## config.mk

```make
export PLATFORM = ihp-sg13g2
export DESIGN_NAME = eqn_serial_cmp_amisha
export DESIGN_NICKNAME = d
export VERILOG_FILES = /design/src/rtl/eqn_serial_cmp_amisha.sv
export SDC_FILE = /design/constraint.sdc
export NUM_CORES = 1
export LEC_CHECK = 0
export BUFFER_PORTS_ARGS = -buffer_cell sg13g2_buf_1
export CAP_MARGIN = 10
export CORE_MARGIN = 20
export CORE_UTILIZATION = 40
export DETAILED_ROUTE_END_ITERATION = 7
export HOLD_SLACK_MARGIN = 0.15
export PLACE_DENSITY_LB_ADDON = 0.08
export RECOVER_POWER = 50
export SYNTH_ARGS = -nofsm -noshare
export SYNTH_HDL_FRONTEND = slang
export SYNTH_SLANG_ARGS = --single-unit
```

## constraint.sdc

```tcl
create_clock -name clk_amisha -period 1.2 [get_ports clk_amisha]
set_input_delay 0.18 -clock clk_amisha [delete_from_list [all_inputs] [get_ports clk_amisha]]
set_output_delay 0.18 -clock clk_amisha [all_outputs]
set_load 0.02 [all_outputs]
```

## src/rtl/eqn_serial_cmp_amisha.sv

```systemverilog
// Bit-serial MSB-first unsigned magnitude comparator with early exit on the first
// differing bit, plus a saturating count of equal results.
module eqn_serial_cmp_amisha #(
    parameter int WIDTH = 8,
    parameter int CNT_W = 8
) (
    input  logic             clk_amisha,
    input  logic             rst_n_amisha,
    input  logic             start_amisha,
    input  logic [WIDTH-1:0] a_amisha,
    input  logic [WIDTH-1:0] b_amisha,
    input  logic             clr_cnt_amisha,
    output logic             busy_amisha,
    output logic             done_amisha,
    output logic             eq_amisha,
    output logic             gt_amisha,
    output logic             lt_amisha,
    output logic [CNT_W-1:0] match_cnt_amisha
);

    localparam int IDX_W = (WIDTH > 1) ? $clog2(WIDTH) : 1;
    localparam logic [IDX_W-1:0] IDX_TOP = IDX_W'(WIDTH - 1);
    localparam logic [CNT_W-1:0] CNT_MAX = {CNT_W{1'b1}};

    typedef enum logic [1:0] {
        IDLE = 2'd0,
        CMP  = 2'd1,
        DONE = 2'd2
    } state_t;

    state_t           state_reg, state_next;
    logic [WIDTH-1:0] a_reg, a_next;
    logic [WIDTH-1:0] b_reg, b_next;
    logic [IDX_W-1:0] idx_reg, idx_next;
    logic             eq_reg, eq_next;
    logic             gt_reg, gt_next;
    logic             lt_reg, lt_next;
    logic             resolved_reg, resolved_next;
    logic [CNT_W-1:0] cnt_reg, cnt_next;

    logic bit_a;
    logic bit_b;
    assign bit_a = a_reg[idx_reg];
    assign bit_b = b_reg[idx_reg];

    always_ff @(posedge clk_amisha) begin
        if (!rst_n_amisha) begin
            state_reg    <= IDLE;
            a_reg        <= '0;
            b_reg        <= '0;
            idx_reg      <= '0;
            eq_reg       <= 1'b0;
            gt_reg       <= 1'b0;
            lt_reg       <= 1'b0;
            resolved_reg <= 1'b0;
            cnt_reg      <= '0;
        end else begin
            state_reg    <= state_next;
            a_reg        <= a_next;
            b_reg        <= b_next;
            idx_reg      <= idx_next;
            eq_reg       <= eq_next;
            gt_reg       <= gt_next;
            lt_reg       <= lt_next;
            resolved_reg <= resolved_next;
            cnt_reg      <= cnt_next;
        end
    end

    // The decision on a bit is registered first (resolved_reg); the move to DONE
    // happens on the following edge, giving done at start edge + K + 1.
    always_comb begin
        state_next    = state_reg;
        a_next        = a_reg;
        b_next        = b_reg;
        idx_next      = idx_reg;
        eq_next       = eq_reg;
        gt_next       = gt_reg;
        lt_next       = lt_reg;
        resolved_next = resolved_reg;
        case (state_reg)
            IDLE: begin
                if (start_amisha) begin
                    a_next        = a_amisha;
                    b_next        = b_amisha;
                    idx_next      = IDX_TOP;
                    eq_next       = 1'b0;
                    gt_next       = 1'b0;
                    lt_next       = 1'b0;
                    resolved_next = 1'b0;
                    state_next    = CMP;
                end
            end
            CMP: begin
                if (resolved_reg) begin
                    state_next = DONE;
                end else if (bit_a != bit_b) begin
                    gt_next       = bit_a;
                    lt_next       = bit_b;
                    resolved_next = 1'b1;
                end else if (idx_reg == '0) begin
                    eq_next       = 1'b1;
                    resolved_next = 1'b1;
                end else begin
                    idx_next = idx_reg - IDX_W'(1);
                end
            end
            DONE: begin
                resolved_next = 1'b0;
                state_next    = IDLE;
            end
            default: begin
                state_next = IDLE;
            end
        endcase
    end

    always_comb begin
        cnt_next = cnt_reg;
        if (clr_cnt_amisha) begin
            cnt_next = '0;
        end else if (state_reg == CMP && resolved_reg && eq_reg && cnt_reg != CNT_MAX) begin
            cnt_next = cnt_reg + CNT_W'(1);
        end
    end

    assign busy_amisha      = (state_reg == CMP) || (state_reg == DONE);
    assign done_amisha      = (state_reg == DONE);
    assign eq_amisha        = eq_reg;
    assign gt_amisha        = gt_reg;
    assign lt_amisha        = lt_reg;
    assign match_cnt_amisha = cnt_reg;

endmodule
```

==> impl_metrics.csv, run 1 <==
group,metric,value,unit
sta,worstMarginPinSlew,0.231,ns
detailed_routing,total_length_of_routed_metal4_wires,67,µm
floorplan,pin_count,33,
detailed_routing,drt_iter0_markers,45,
clock_network,cts.sinks,33,
detailed_routing,ant_nets,0,
power,fin_total_pwr,0.00251,W
floorplan,die_area,16300,µm²
detailed_routing,routedLengthmetal2,3.48,mm
clock_network,ctsHtreeMaxLevel,3,
sta,hold_violations,0,
final_layout,ff_latch_area,1620,µm²
placement,port_buffers,32,
placement,place_inst,260,
outcome,violated_checks,"setup timing",
detailed_routing,via_per_inst,5.09,
sta,final-max-slew-violation-count,0,
floorplan,tap_cells,0,
clock_network,clk_latency,0.22,ns
final_layout,syn_to_final_growth,32.4,%
critical_path,critical_path_cell_sequence,"mux4_1 -> mux2_2 -> xnor2_1 -> buf_1 -> buf_2 -> nor3_2 -> nor3_1",
sta,fmaxAchievable,805,MHz
final_layout,final_cell_area,4090,µm²
sta,clock_skew,0.00235,ns
detailed_routing,detail_route.wl_per_cell,19.6,µm
sta,finalSetupViolCount,2,
final_layout,multiInputGateArea,1340,µm²
synthesis,count_of_cell_types_in_the_netlist,23,
critical_path,cp_arrival,1.34,ns
sta,unrepaired_setup_endpoints_after_global_routing,"true",
critical_path,cp_slowest_stage_delay,0.25,ns
floorplan,core_region_area,7260,µm²
placement,post_detailed_placement_half_perimeter_wirelength,4.29,mm
clock_network,cts_tree,"done",
outcome,outcome,"finished with violations",
run,timing.max_cap.violations,0,
sta,final_min_period_over_clock_period,104,%
critical_path,slowest_stage_cell_cp,"dfrbpq_2",
floorplan,starting_density_of_the_core,42.5,%
clock_network,cts.reportedPaths.clkPinSlew,0.04,ns
synthesis,netlist_instances,183,
sta,drv_fanout,0,
final_layout,final_common_cell,"buf_1",
floorplan,fp.dieW,128,µm
placement,placedInstanceArea,3610,µm²
detailed_routing,route.vias.total,1502,
detailed_routing,drc_errors,0,
synthesis,synth-seq-cells,33,
critical_path,critical_path.n_buffers_inverters,2,
power,irDropWorstVdd,0.00523,V
critical_path,worstPathMaxFanout,5,
placement,gp_congestion,0.501,
global_routing,pin_count_of_the_biggest_net_entering_global_routing,9,
sta,totalNegativeSetupSlack,-0.0461,ns
clock_network,worst_case_clock_buffer_depth,2,
critical_path,worst_setup_path_start_kind,"register",
final_layout,design.final.nets,310,
critical_path,cp_data_required_time,1.30,ns
synthesis,synth-warning-count,1,
critical_path,worstSetupEndpointType,"register",
sta,finalWorstSetupSlack,-0.0421,ns
final_layout,most-common-layout-cells,"buf_1, nand2_1, tiehi",
synthesis,synthesis.area,3090,µm²
clock_network,ctsRootBufferMaster,"buf_4",
final_layout,fillers,411,
detailed_routing,drt-pass1-iter-count,4,
sta,max_slew_margin,90.8,%
clock_network,number_of_cts_inserted_buffers,9,
global_routing,gr_overflow_total,0,
synthesis,ys_seq_area_share,52.4,%
global_routing,via_count_of_the_first_global_routing_pass,1540,
global_routing,grt_pass1_wl,9.41,mm
detailed_routing,dr_wl_metal3,2.23,mm
floorplan,die_y,128,µm
final_layout,antenna_cells_inserted,0,
detailed_routing,drt-total-wl,5.78,mm
critical_path,timing.setup.critical_path_class,"register to register",
sta,min_period,1.24,ns
final_layout,stdcell_count,295,
sta,worst_hold_slack,0.170,ns
critical_path,critPathTopFamily,"multiplexers",
global_routing,grt_antenna_before_repair,0,
global_routing,grt_usage,5.33,%
floorplan,rows,22,
power,power-per-cell-area,613,nW/µm²
power,p_leak,215,nW
synthesis,synth_top_flop_cell,"dfrbpq_1",
final_layout,drive_gt1_share,5.76,%
worst_hold_path,hold_path.class,"input pin to register",
synthesis,synth.avg_cell_area,16.9,µm²
==> cells in the mapped netlist, types with 3 or more instances <==
library cell   n  area [µm²]
a221oi_1       3        43.5
a21oi_1       19         172
nor2b_1        5        45.4
mux4_1         4         152
dfrbpq_1      33        1620
nor2_1        15         109
nand2_1       39         283
buf_1          7        50.8
nand3_1        6        54.4
nand2b_1       4        36.3
nor4_1         3        32.7
inv_1          8        43.5
nor3_1        11        99.8
o21ai_1        7        63.5
xnor2_1        7         102
==> power breakdown <==
| group | total (W) | internal (W) | switching (W) |
|---|---|---|---|
| Clock | 0.000565 | 0.000292 | 0.000273 |
| Sequential | 0.00160 | 0.00156 | 0.0000362 |
| Combinational | 0.000343 | 0.000182 | 0.000161 |
| Total | 0.00251 | 0.00203 | 0.000471 |
==> metal layers <==
layer	track usage, %	part of all wire [%]
Metal5	0	0
Metal4	0.0876	1.2
Metal3	7.44	39
Metal2	14.7	60
==> worst reg2reg max path: cells and delay by family (launching register included) <==
kind	cells	stage delay [ns]
XOR/XNOR	1	0.15
buffers and inverters	2	0.20
flip-flops	1	0.25
multiplexers	2	0.40
AND/OR/NAND/NOR	2	0.12
==> worst paths after layout <==
| path | start | slack (ns) | endpoint | cells after the start |
|---|---|---|---|---|
| setup reg to reg | idx_reg[1]$_SDFFE_PN0P_ | -0.04 | idx_reg[0]$_SDFFE_PN0P_ | 7 |
| setup / recovery | idx_reg[1]$_SDFFE_PN0P_ | -0.04 | idx_reg[0]$_SDFFE_PN0P_ | 7 |
| hold / removal | start_amisha | 0.17 | eq_amisha$_SDFFE_PN0P_ | 2 |
| hold reg to reg | a_reg[5]$_SDFFE_PN0P_ | 0.30 | a_reg[5]$_SDFFE_PN0P_ | 2 |
==> per-stage QoR <==
stage,setup slack [ns],utilization [%]
floorplan,0.00555,-
global placement,-0.0973,49.7
detailed placement,-0.137,49.7
CTS,-0.0276,55.9
global route,-0.119,56.2
finish,-0.0421,56.2
==> final cells by class <==
| cell class | instances | share of cell area, % |
|---|---|---|
| clock inverter | 7 | 0.933 |
| timing repair buffer | 72 | 16.4 |
| tie | 33 | 5.86 |
| multi-input combinational | 133 | 32.9 |
| clock buffer | 9 | 3.20 |
| inverter | 8 | 1.07 |
| sequential | 33 | 39.6 |
==> kinds of logic (layout without fill, tap and decap cells) <==
logic type | Yosys count | in the layout | share of synthesized area [%]
AOI/OAI and AO/OA | 31 | 31 | 9.76
and+or+nand+nor | 89 | 89 | 23.6
other | 1 | 33 | 0.235
buffers and inverters | 16 | 96 | 4.53
muxes | 6 | 6 | 6.23
DFF | 33 | 33 | 52.4
xor gates and xnor gates | 7 | 7 | 3.29
==> repair_timing <==
item	in CTS	in global routing
setup buffers	3	1
endpoints found under the setup margin	7	7
gates resized for setup	1	5
hold buffers	16	0
pin swaps	3	3
hold endpoints to repair	16	0
No activity file was read; power rests on OpenSTA's default activity.
==> run 2: changes to the inputs <==
==> constraint.sdc (replaced) <==
create_clock -name clk_amisha -period 1.6 [get_ports clk_amisha]
set_input_delay 0.24 -clock clk_amisha [delete_from_list [all_inputs] [get_ports clk_amisha]]
set_output_delay 0.24 -clock clk_amisha [all_outputs]
set_load 0.02 [all_outputs]
==> impl_metrics.csv, run 2 (synthesis results as in run 1) <==
group,metric,value,unit
outcome,outcome,"completed",
power,power_switching,0.000334,W
sta,clock_skew,0.00422,ns
critical_path,cp_arrival,1.49,ns
detailed_routing,via_per_inst,5.08,
clock_network,cts_hold_buffers,0,
final_layout,antenna_cells_inserted,0,
critical_path,critical_path_cell_sequence,"mux4_1 -> mux2_2 -> xnor2_1 -> nand4_1 -> a221oi_1",
sta,totalNegativeSetupSlack,0,ns
floorplan,tap_cells,0,
detailed_routing,route.vias.total,1342,
critical_path,r2r_setup_slack,0.19,ns
power,fin_total_pwr,0.00182,W
final_layout,final_common_cell,"buf_1",
placement,placement.setup.worst_slack,0.212,ns
clock_network,cts_tree,"done",
critical_path,timing.setup.critical_path_class,"register to register",
sta,final_min_period_over_clock_period,88.2,%
global_routing,grt_pass1_wl,8.11,mm
floorplan,pin_count,33,
floorplan,rows,22,
sta,drv_fanout,0,
run,timing.max_cap.violations,0,
floorplan,die_y,128,µm
detailed_routing,ant_nets,0,
clock_network,cts.reportedPaths.clkPinSlew,0.04,ns
critical_path,critical_path.n_buffers_inverters,0,
sta,min_period,1.41,ns
critical_path,cp_data_required_time,1.68,ns
placement,placedInstanceArea,3520,µm²
global_routing,via_count_of_the_first_global_routing_pass,1340,
placement,post_detailed_placement_half_perimeter_wirelength,4.01,mm
worst_hold_path,hold_path.class,"input pin to register",
final_layout,final_cell_area,3690,µm²
sta,fmaxAchievable,709,MHz
critical_path,worstPathMaxFanout,8,
sta,max_slew_margin,86.3,%
floorplan,die_area,16300,µm²
final_layout,ff_latch_area,1620,µm²
clock_network,ctsRootBufferMaster,"buf_4",
floorplan,starting_density_of_the_core,42.5,%
power,power.switching_fraction,18.4,%
global_routing,gr_overflow_total,0,
power,p_leak,234,nW
sta,worstMarginPinSlew,0.343,ns
final_layout,multiInputGateArea,1320,µm²
placement,port_buffers,32,
detailed_routing,detail_route.wl_per_cell,19.3,µm
global_routing,grt_antenna_before_repair,0,
sta,finalWorstSetupSlack,0.189,ns
clock_network,cts-resized-gates,0,
final_layout,syn_to_final_growth,19.5,%
critical_path,worst_setup_path_start_kind,"register",
critical_path,worstSetupEndpointType,"register",
clock_network,worst_case_clock_buffer_depth,2,
power,gate_power_share,10.7,%
detailed_routing,drt-total-wl,5.08,mm
clock_network,post_cts.repair.setup_buffers,0,
sta,final-max-slew-violation-count,0,
clock_network,clk_latency,0.22,ns
global_routing,grt_usage,4.66,%
power,seq_power_share,66.1,%
sta,worst_hold_slack,0.182,ns
critical_path,critPathTopFamily,"multiplexers",
floorplan,core_region_area,7260,µm²
sta,unrepaired_setup_endpoints_after_global_routing,"false",
power,irDropWorstVdd,0.0221,V
final_layout,fillers,435,
power,p_int,0.00149,W
power,power-per-cell-area,493,nW/µm²
clock_network,number_of_cts_inserted_buffers,9,
sta,finalSetupViolCount,0,
clock_network,cts.sinks,33,
critical_path,slowest_stage_cell_cp,"dfrbpq_1",
final_layout,most-common-layout-cells,"buf_1, nand2_1, dfrbpq_1, tiehi, a21oi_1",
final_layout,design.final.nets,279,
sta,hold_violations,0,
detailed_routing,drc_errors,0,
critical_path,cp_slowest_stage_delay,0.34,ns
power,p_clk_share,23.2,%
clock_network,ctsHtreeMaxLevel,3,
detailed_routing,drt_iter0_markers,71,
floorplan,fp.dieW,128,µm
detailed_routing,drt-pass1-iter-count,4,
placement,gp_congestion,0.498,
global_routing,pin_count_of_the_biggest_net_entering_global_routing,9,
final_layout,drive_gt1_share,4.17,%
## run 2: changes by cell type in the layout (fill, tap and decap cells not counted)
cell	delta
nor3_2	-1
nor4_1	+1
nor2b_1	+1
dfrbpq_2	-1
buf_2	-2
nor4_2	-1
nor2b_2	-1
dfrbpq_1	+1
nor3_1	+1
dlygate4sd3_1	-16
buf_1	-13
## run 2: layout make-up
cell class	instances	area share, %
multi-input combinational	133	35.9
clock inverter	7	1.03
timing repair buffer	41	8.07
sequential	33	43.8
clock buffer	9	3.54
inverter	8	1.18
tie	33	6.49
## run 2: metal layers
metal	wire length [µm]	GRT usage [%]	up-vias
Metal4	75	0	0
Metal2	2920	12.6	546
Metal5	0	0	-
Metal1	-	-	780
Metal3	2080	6.73	16
## run 2: stage by stage
step | cells | utilization (%)
finish | 264 | 50.8
global route | 264 | 50.8
CTS | 264 | 50.8
detailed placement | 248 | 48.5
global placement | 248 | 48.5
floorplan | 215 | -
## run 2: power groups by stage
stage,Clock [W],Combinational (W),Sequential (W)
after global routing,0.000476,0.000219,0.00121
after global placement,0,0.000195,0.00122
final,0.000422,0.000195,0.00120
after floorplan,0,0.000177,0.00120
after detailed placement,0,0.000195,0.00122
after CTS,0.000441,0.000195,0.00120
## run 2: worst register-to-register path: stages (launching register included)
cell,delay [ns]
dfrbpq_1,0.34
mux4_1,0.29
mux2_2,0.17
xnor2_1,0.18
nand4_1,0.15
a221oi_1,0.14
## run 2: worst paths after layout
| check | to | startpoint | cells past startpoint |
|---|---|---|---|
| setup / recovery | eq_amisha$_SDFFE_PN0P_ | idx_reg[1]$_SDFFE_PN0P_ | 5 |
| hold / removal | a_reg[1]$_SDFFE_PN0P_ | a_amisha[1] | 3 |
| setup reg to reg | eq_amisha$_SDFFE_PN0P_ | idx_reg[1]$_SDFFE_PN0P_ | 5 |
| hold reg to reg | b_reg[1]$_SDFFE_PN0P_ | b_reg[1]$_SDFFE_PN0P_ | 2 |
==> run 3: changes to the inputs <==
--- a/config.mk
+++ b/config.mk
@@ -7,8 +7,8 @@
 export LEC_CHECK = 0
 export BUFFER_PORTS_ARGS = -buffer_cell sg13g2_buf_1
 export CAP_MARGIN = 10
-export CORE_MARGIN = 20
 export CORE_UTILIZATION = 40
+export CTS_BUF_LIST = sg13g2_buf_4 sg13g2_buf_8
 export DETAILED_ROUTE_END_ITERATION = 7
 export HOLD_SLACK_MARGIN = 0.15
 export PLACE_DENSITY_LB_ADDON = 0.08
==> constraint.sdc (replaced) <==
create_clock -name clk_amisha -period 1.4 [get_ports clk_amisha]
set_input_delay 0.21 -clock clk_amisha [delete_from_list [all_inputs] [get_ports clk_amisha]]
set_output_delay 0.21 -clock clk_amisha [all_outputs]
set_load 0.02 [all_outputs]
==> impl_metrics.csv, run 3 (synthesis results as in run 1) <==
group,metric,value,unit
outcome,outcome,"completed",
critical_path,cp_data_required_time,1.49,ns
sta,fmaxAchievable,788,MHz
clock_network,number_of_cts_inserted_buffers,9,
final_layout,final_common_cell,"buf_1",
detailed_routing,route.vias.total,1443,
final_layout,most-common-layout-cells,"buf_1, nand2_1, tiehi",
final_layout,final_cell_area,3970,µm²
clock_network,cts.sinks,33,
detailed_routing,total_length_of_routed_metal4_wires,68,µm
global_routing,pin_count_of_the_biggest_net_entering_global_routing,9,
clock_network,post_cts.repair.setup_buffers,0,
detailed_routing,via_per_inst,5.10,
sta,worstMarginPinSlew,0.280,ns
clock_network,cts.reportedPaths.clkPinSlew,0.04,ns
sta,finalSetupViolCount,0,
critical_path,worstSetupEndpointType,"register",
critical_path,worst_setup_path_start_kind,"register",
worst_hold_path,hold_path_origin,"start_amisha",
sta,hold_violations,0,
critical_path,cp_arrival,1.36,ns
detailed_routing,ant_nets,0,
placement,gp_congestion,0.487,
sta,clock_skew,0.00422,ns
worst_hold_path,worstHoldEndpoint,"eq_amisha$_SDFFE_PN0P_",
clock_network,ctsRootBufferMaster,"buf_4",
sta,min_period,1.27,ns
sta,final_min_period_over_clock_period,90.6,%
worst_hold_path,hold_path.class,"input pin to register",
detailed_routing,drt-pass1-iter-count,4,
placement,placedInstanceArea,3540,µm²
sta,unrepaired_setup_endpoints_after_global_routing,"false",
critical_path,rr_worst_depth,5,
floorplan,die_y,123,µm
sta,totalNegativeSetupSlack,0,ns
critical_path,timing.setup.critical_path_class,"register to register",
power,irDropWorstVdd,0.00438,V
placement,post_detailed_placement_half_perimeter_wirelength,3.98,mm
critical_path,worstReg2RegEnd,"eq_amisha$_SDFFE_PN0P_",
clock_network,ctsHtreeMaxLevel,3,
clock_network,worst_case_clock_buffer_depth,2,
global_routing,gr_overflow_total,0,
clock_network,clk_latency,0.23,ns
critical_path,r2r-start,"idx_reg[1]$_SDFFE_PN0P_",
critical_path,worstPathMaxFanout,5,
power,power-per-cell-area,534,nW/µm²
floorplan,pin_count,33,
final_layout,drive_gt1_share,4.24,%
detailed_routing,drt-total-wl,5.37,mm
final_layout,design.final.nets,298,
placement,port_buffers,32,
floorplan,starting_density_of_the_core,42.5,%
detailed_routing,drt_iter0_markers,61,
floorplan,core_region_area,7260,µm²
global_routing,grt_pass1_wl,8.91,mm
final_layout,ff_latch_area,1620,µm²
final_layout,antenna_cells_inserted,0,
final_layout,fillers,412,
detailed_routing,dr_wl_metal3,2.13,mm
floorplan,die_area,15100,µm²
power,p_leak,221,nW
worst_hold_path,hold-path-cell-count,2,
run,timing.max_cap.violations,0,
detailed_routing,route.top_layer_used,"Metal4",
final_layout,syn_to_final_growth,28.7,%
global_routing,grt_antenna_before_repair,0,
floorplan,fp.dieW,123,µm
floorplan,rows,22,
global_routing,grt_usage,5.32,%
global_routing,via_count_of_the_first_global_routing_pass,1473,
sta,max_slew_margin,88.8,%
detailed_routing,routedLengthmetal2,3.16,mm
detailed_routing,detail_route.wl_per_cell,19.0,µm
final_layout,multiInputGateArea,1320,µm²
critical_path,r2r_setup_slack,0.13,ns
sta,final-max-slew-violation-count,0,
clock_network,cts_tree,"done",
floorplan,tap_cells,0,
sta,drv_fanout,0,
detailed_routing,drc_errors,0,
==> run 3: cell types whose count changed in the layout (fill, tap and decap cells not counted) <==
cell           change
buf_1              +3
dfrbpq_1           -1
dlygate4sd3_1     +16
dfrbpq_2           +1
==> run 3: repair_timing <==
item | 4_1_cts | 5_1_grt
resized for setup | 0 | 1
hold endpoints to repair | 16 | 0
hold buffers | 16 | 0
setup endpoints to repair | 0 | 2
==> run 3: per-stage QoR <==
step / std cells / utilization (%) / total power (W) / hold slack (ns) / setup WS, ns
global placement: 251 / 48.8 / 0.00161 / 0.291 / 0.0746
global route: 283 / 54.7 / 0.00222 / 0.164 / 0.0516
CTS: 283 / 54.7 / 0.00214 / 0.176 / 0.0426
finish: 283 / 54.7 / 0.00212 / 0.195 / 0.132
floorplan: 215 / - / 0.00157 / 0.277 / 0.206
detailed placement: 251 / 48.8 / 0.00161 / 0.291 / 0.0600
==> run 3: final cells by class <==
| cell class | instances | share of cell area, % |
|---|---|---|
| Inverter | 8 | 1.10 |
| Clock inverter | 7 | 0.959 |
| Timing Repair Buffer | 60 | 14.6 |
| Clock buffer | 9 | 3.29 |
| Tie cell | 33 | 6.03 |
| Sequential cell | 33 | 40.7 |
| Multi-Input combinational cell | 133 | 33.3 |
==> run 3: how the worst max path moves through the flow <==
stage	from	end	slack, ns
after floorplan	idx_reg[1]$_SDFFE_PN0P_	eq_amisha$_SDFFE_PN0P_	0.21
after global placement	idx_reg[1]$_SDFFE_PN0P_	eq_amisha$_SDFFE_PN0P_	0.07
after detailed placement	idx_reg[1]$_SDFFE_PN0P_	eq_amisha$_SDFFE_PN0P_	0.06
after CTS	idx_reg[1]$_SDFFE_PN0P_	eq_amisha$_SDFFE_PN0P_	0.04
after global routing	idx_reg[1]$_SDFFE_PN0P_	eq_amisha$_SDFFE_PN0P_	0.05
final	idx_reg[1]$_SDFFE_PN0P_	eq_amisha$_SDFFE_PN0P_	0.13
==> run 3: critical path: stages, from the launching register on <==
cell and delay (ns):
dfrbpq_2 0.25, mux4_1 0.25, mux2_2 0.17, xnor2_1 0.18
nand4_1 0.15, a221oi_1 0.13
==> run 3: layer usage <==
| layer | vias up | global-route usage, % |
|---|---|---|
| Metal2 | 608 | 14.1 |
| Metal5 | - | 0 |
| Metal3 | 14 | 7.99 |
| Metal1 | 821 | - |
| Metal4 | 0 | 0 |
==> run 3: power by group <==
| group | switching (W) | internal, W |
|---|---|---|
| combinational | 0.000122 | 0.000135 |
| clock | 0.000243 | 0.000250 |
| sequential | 0.0000327 | 0.00134 |
| total | 0.000398 | 0.00172 |
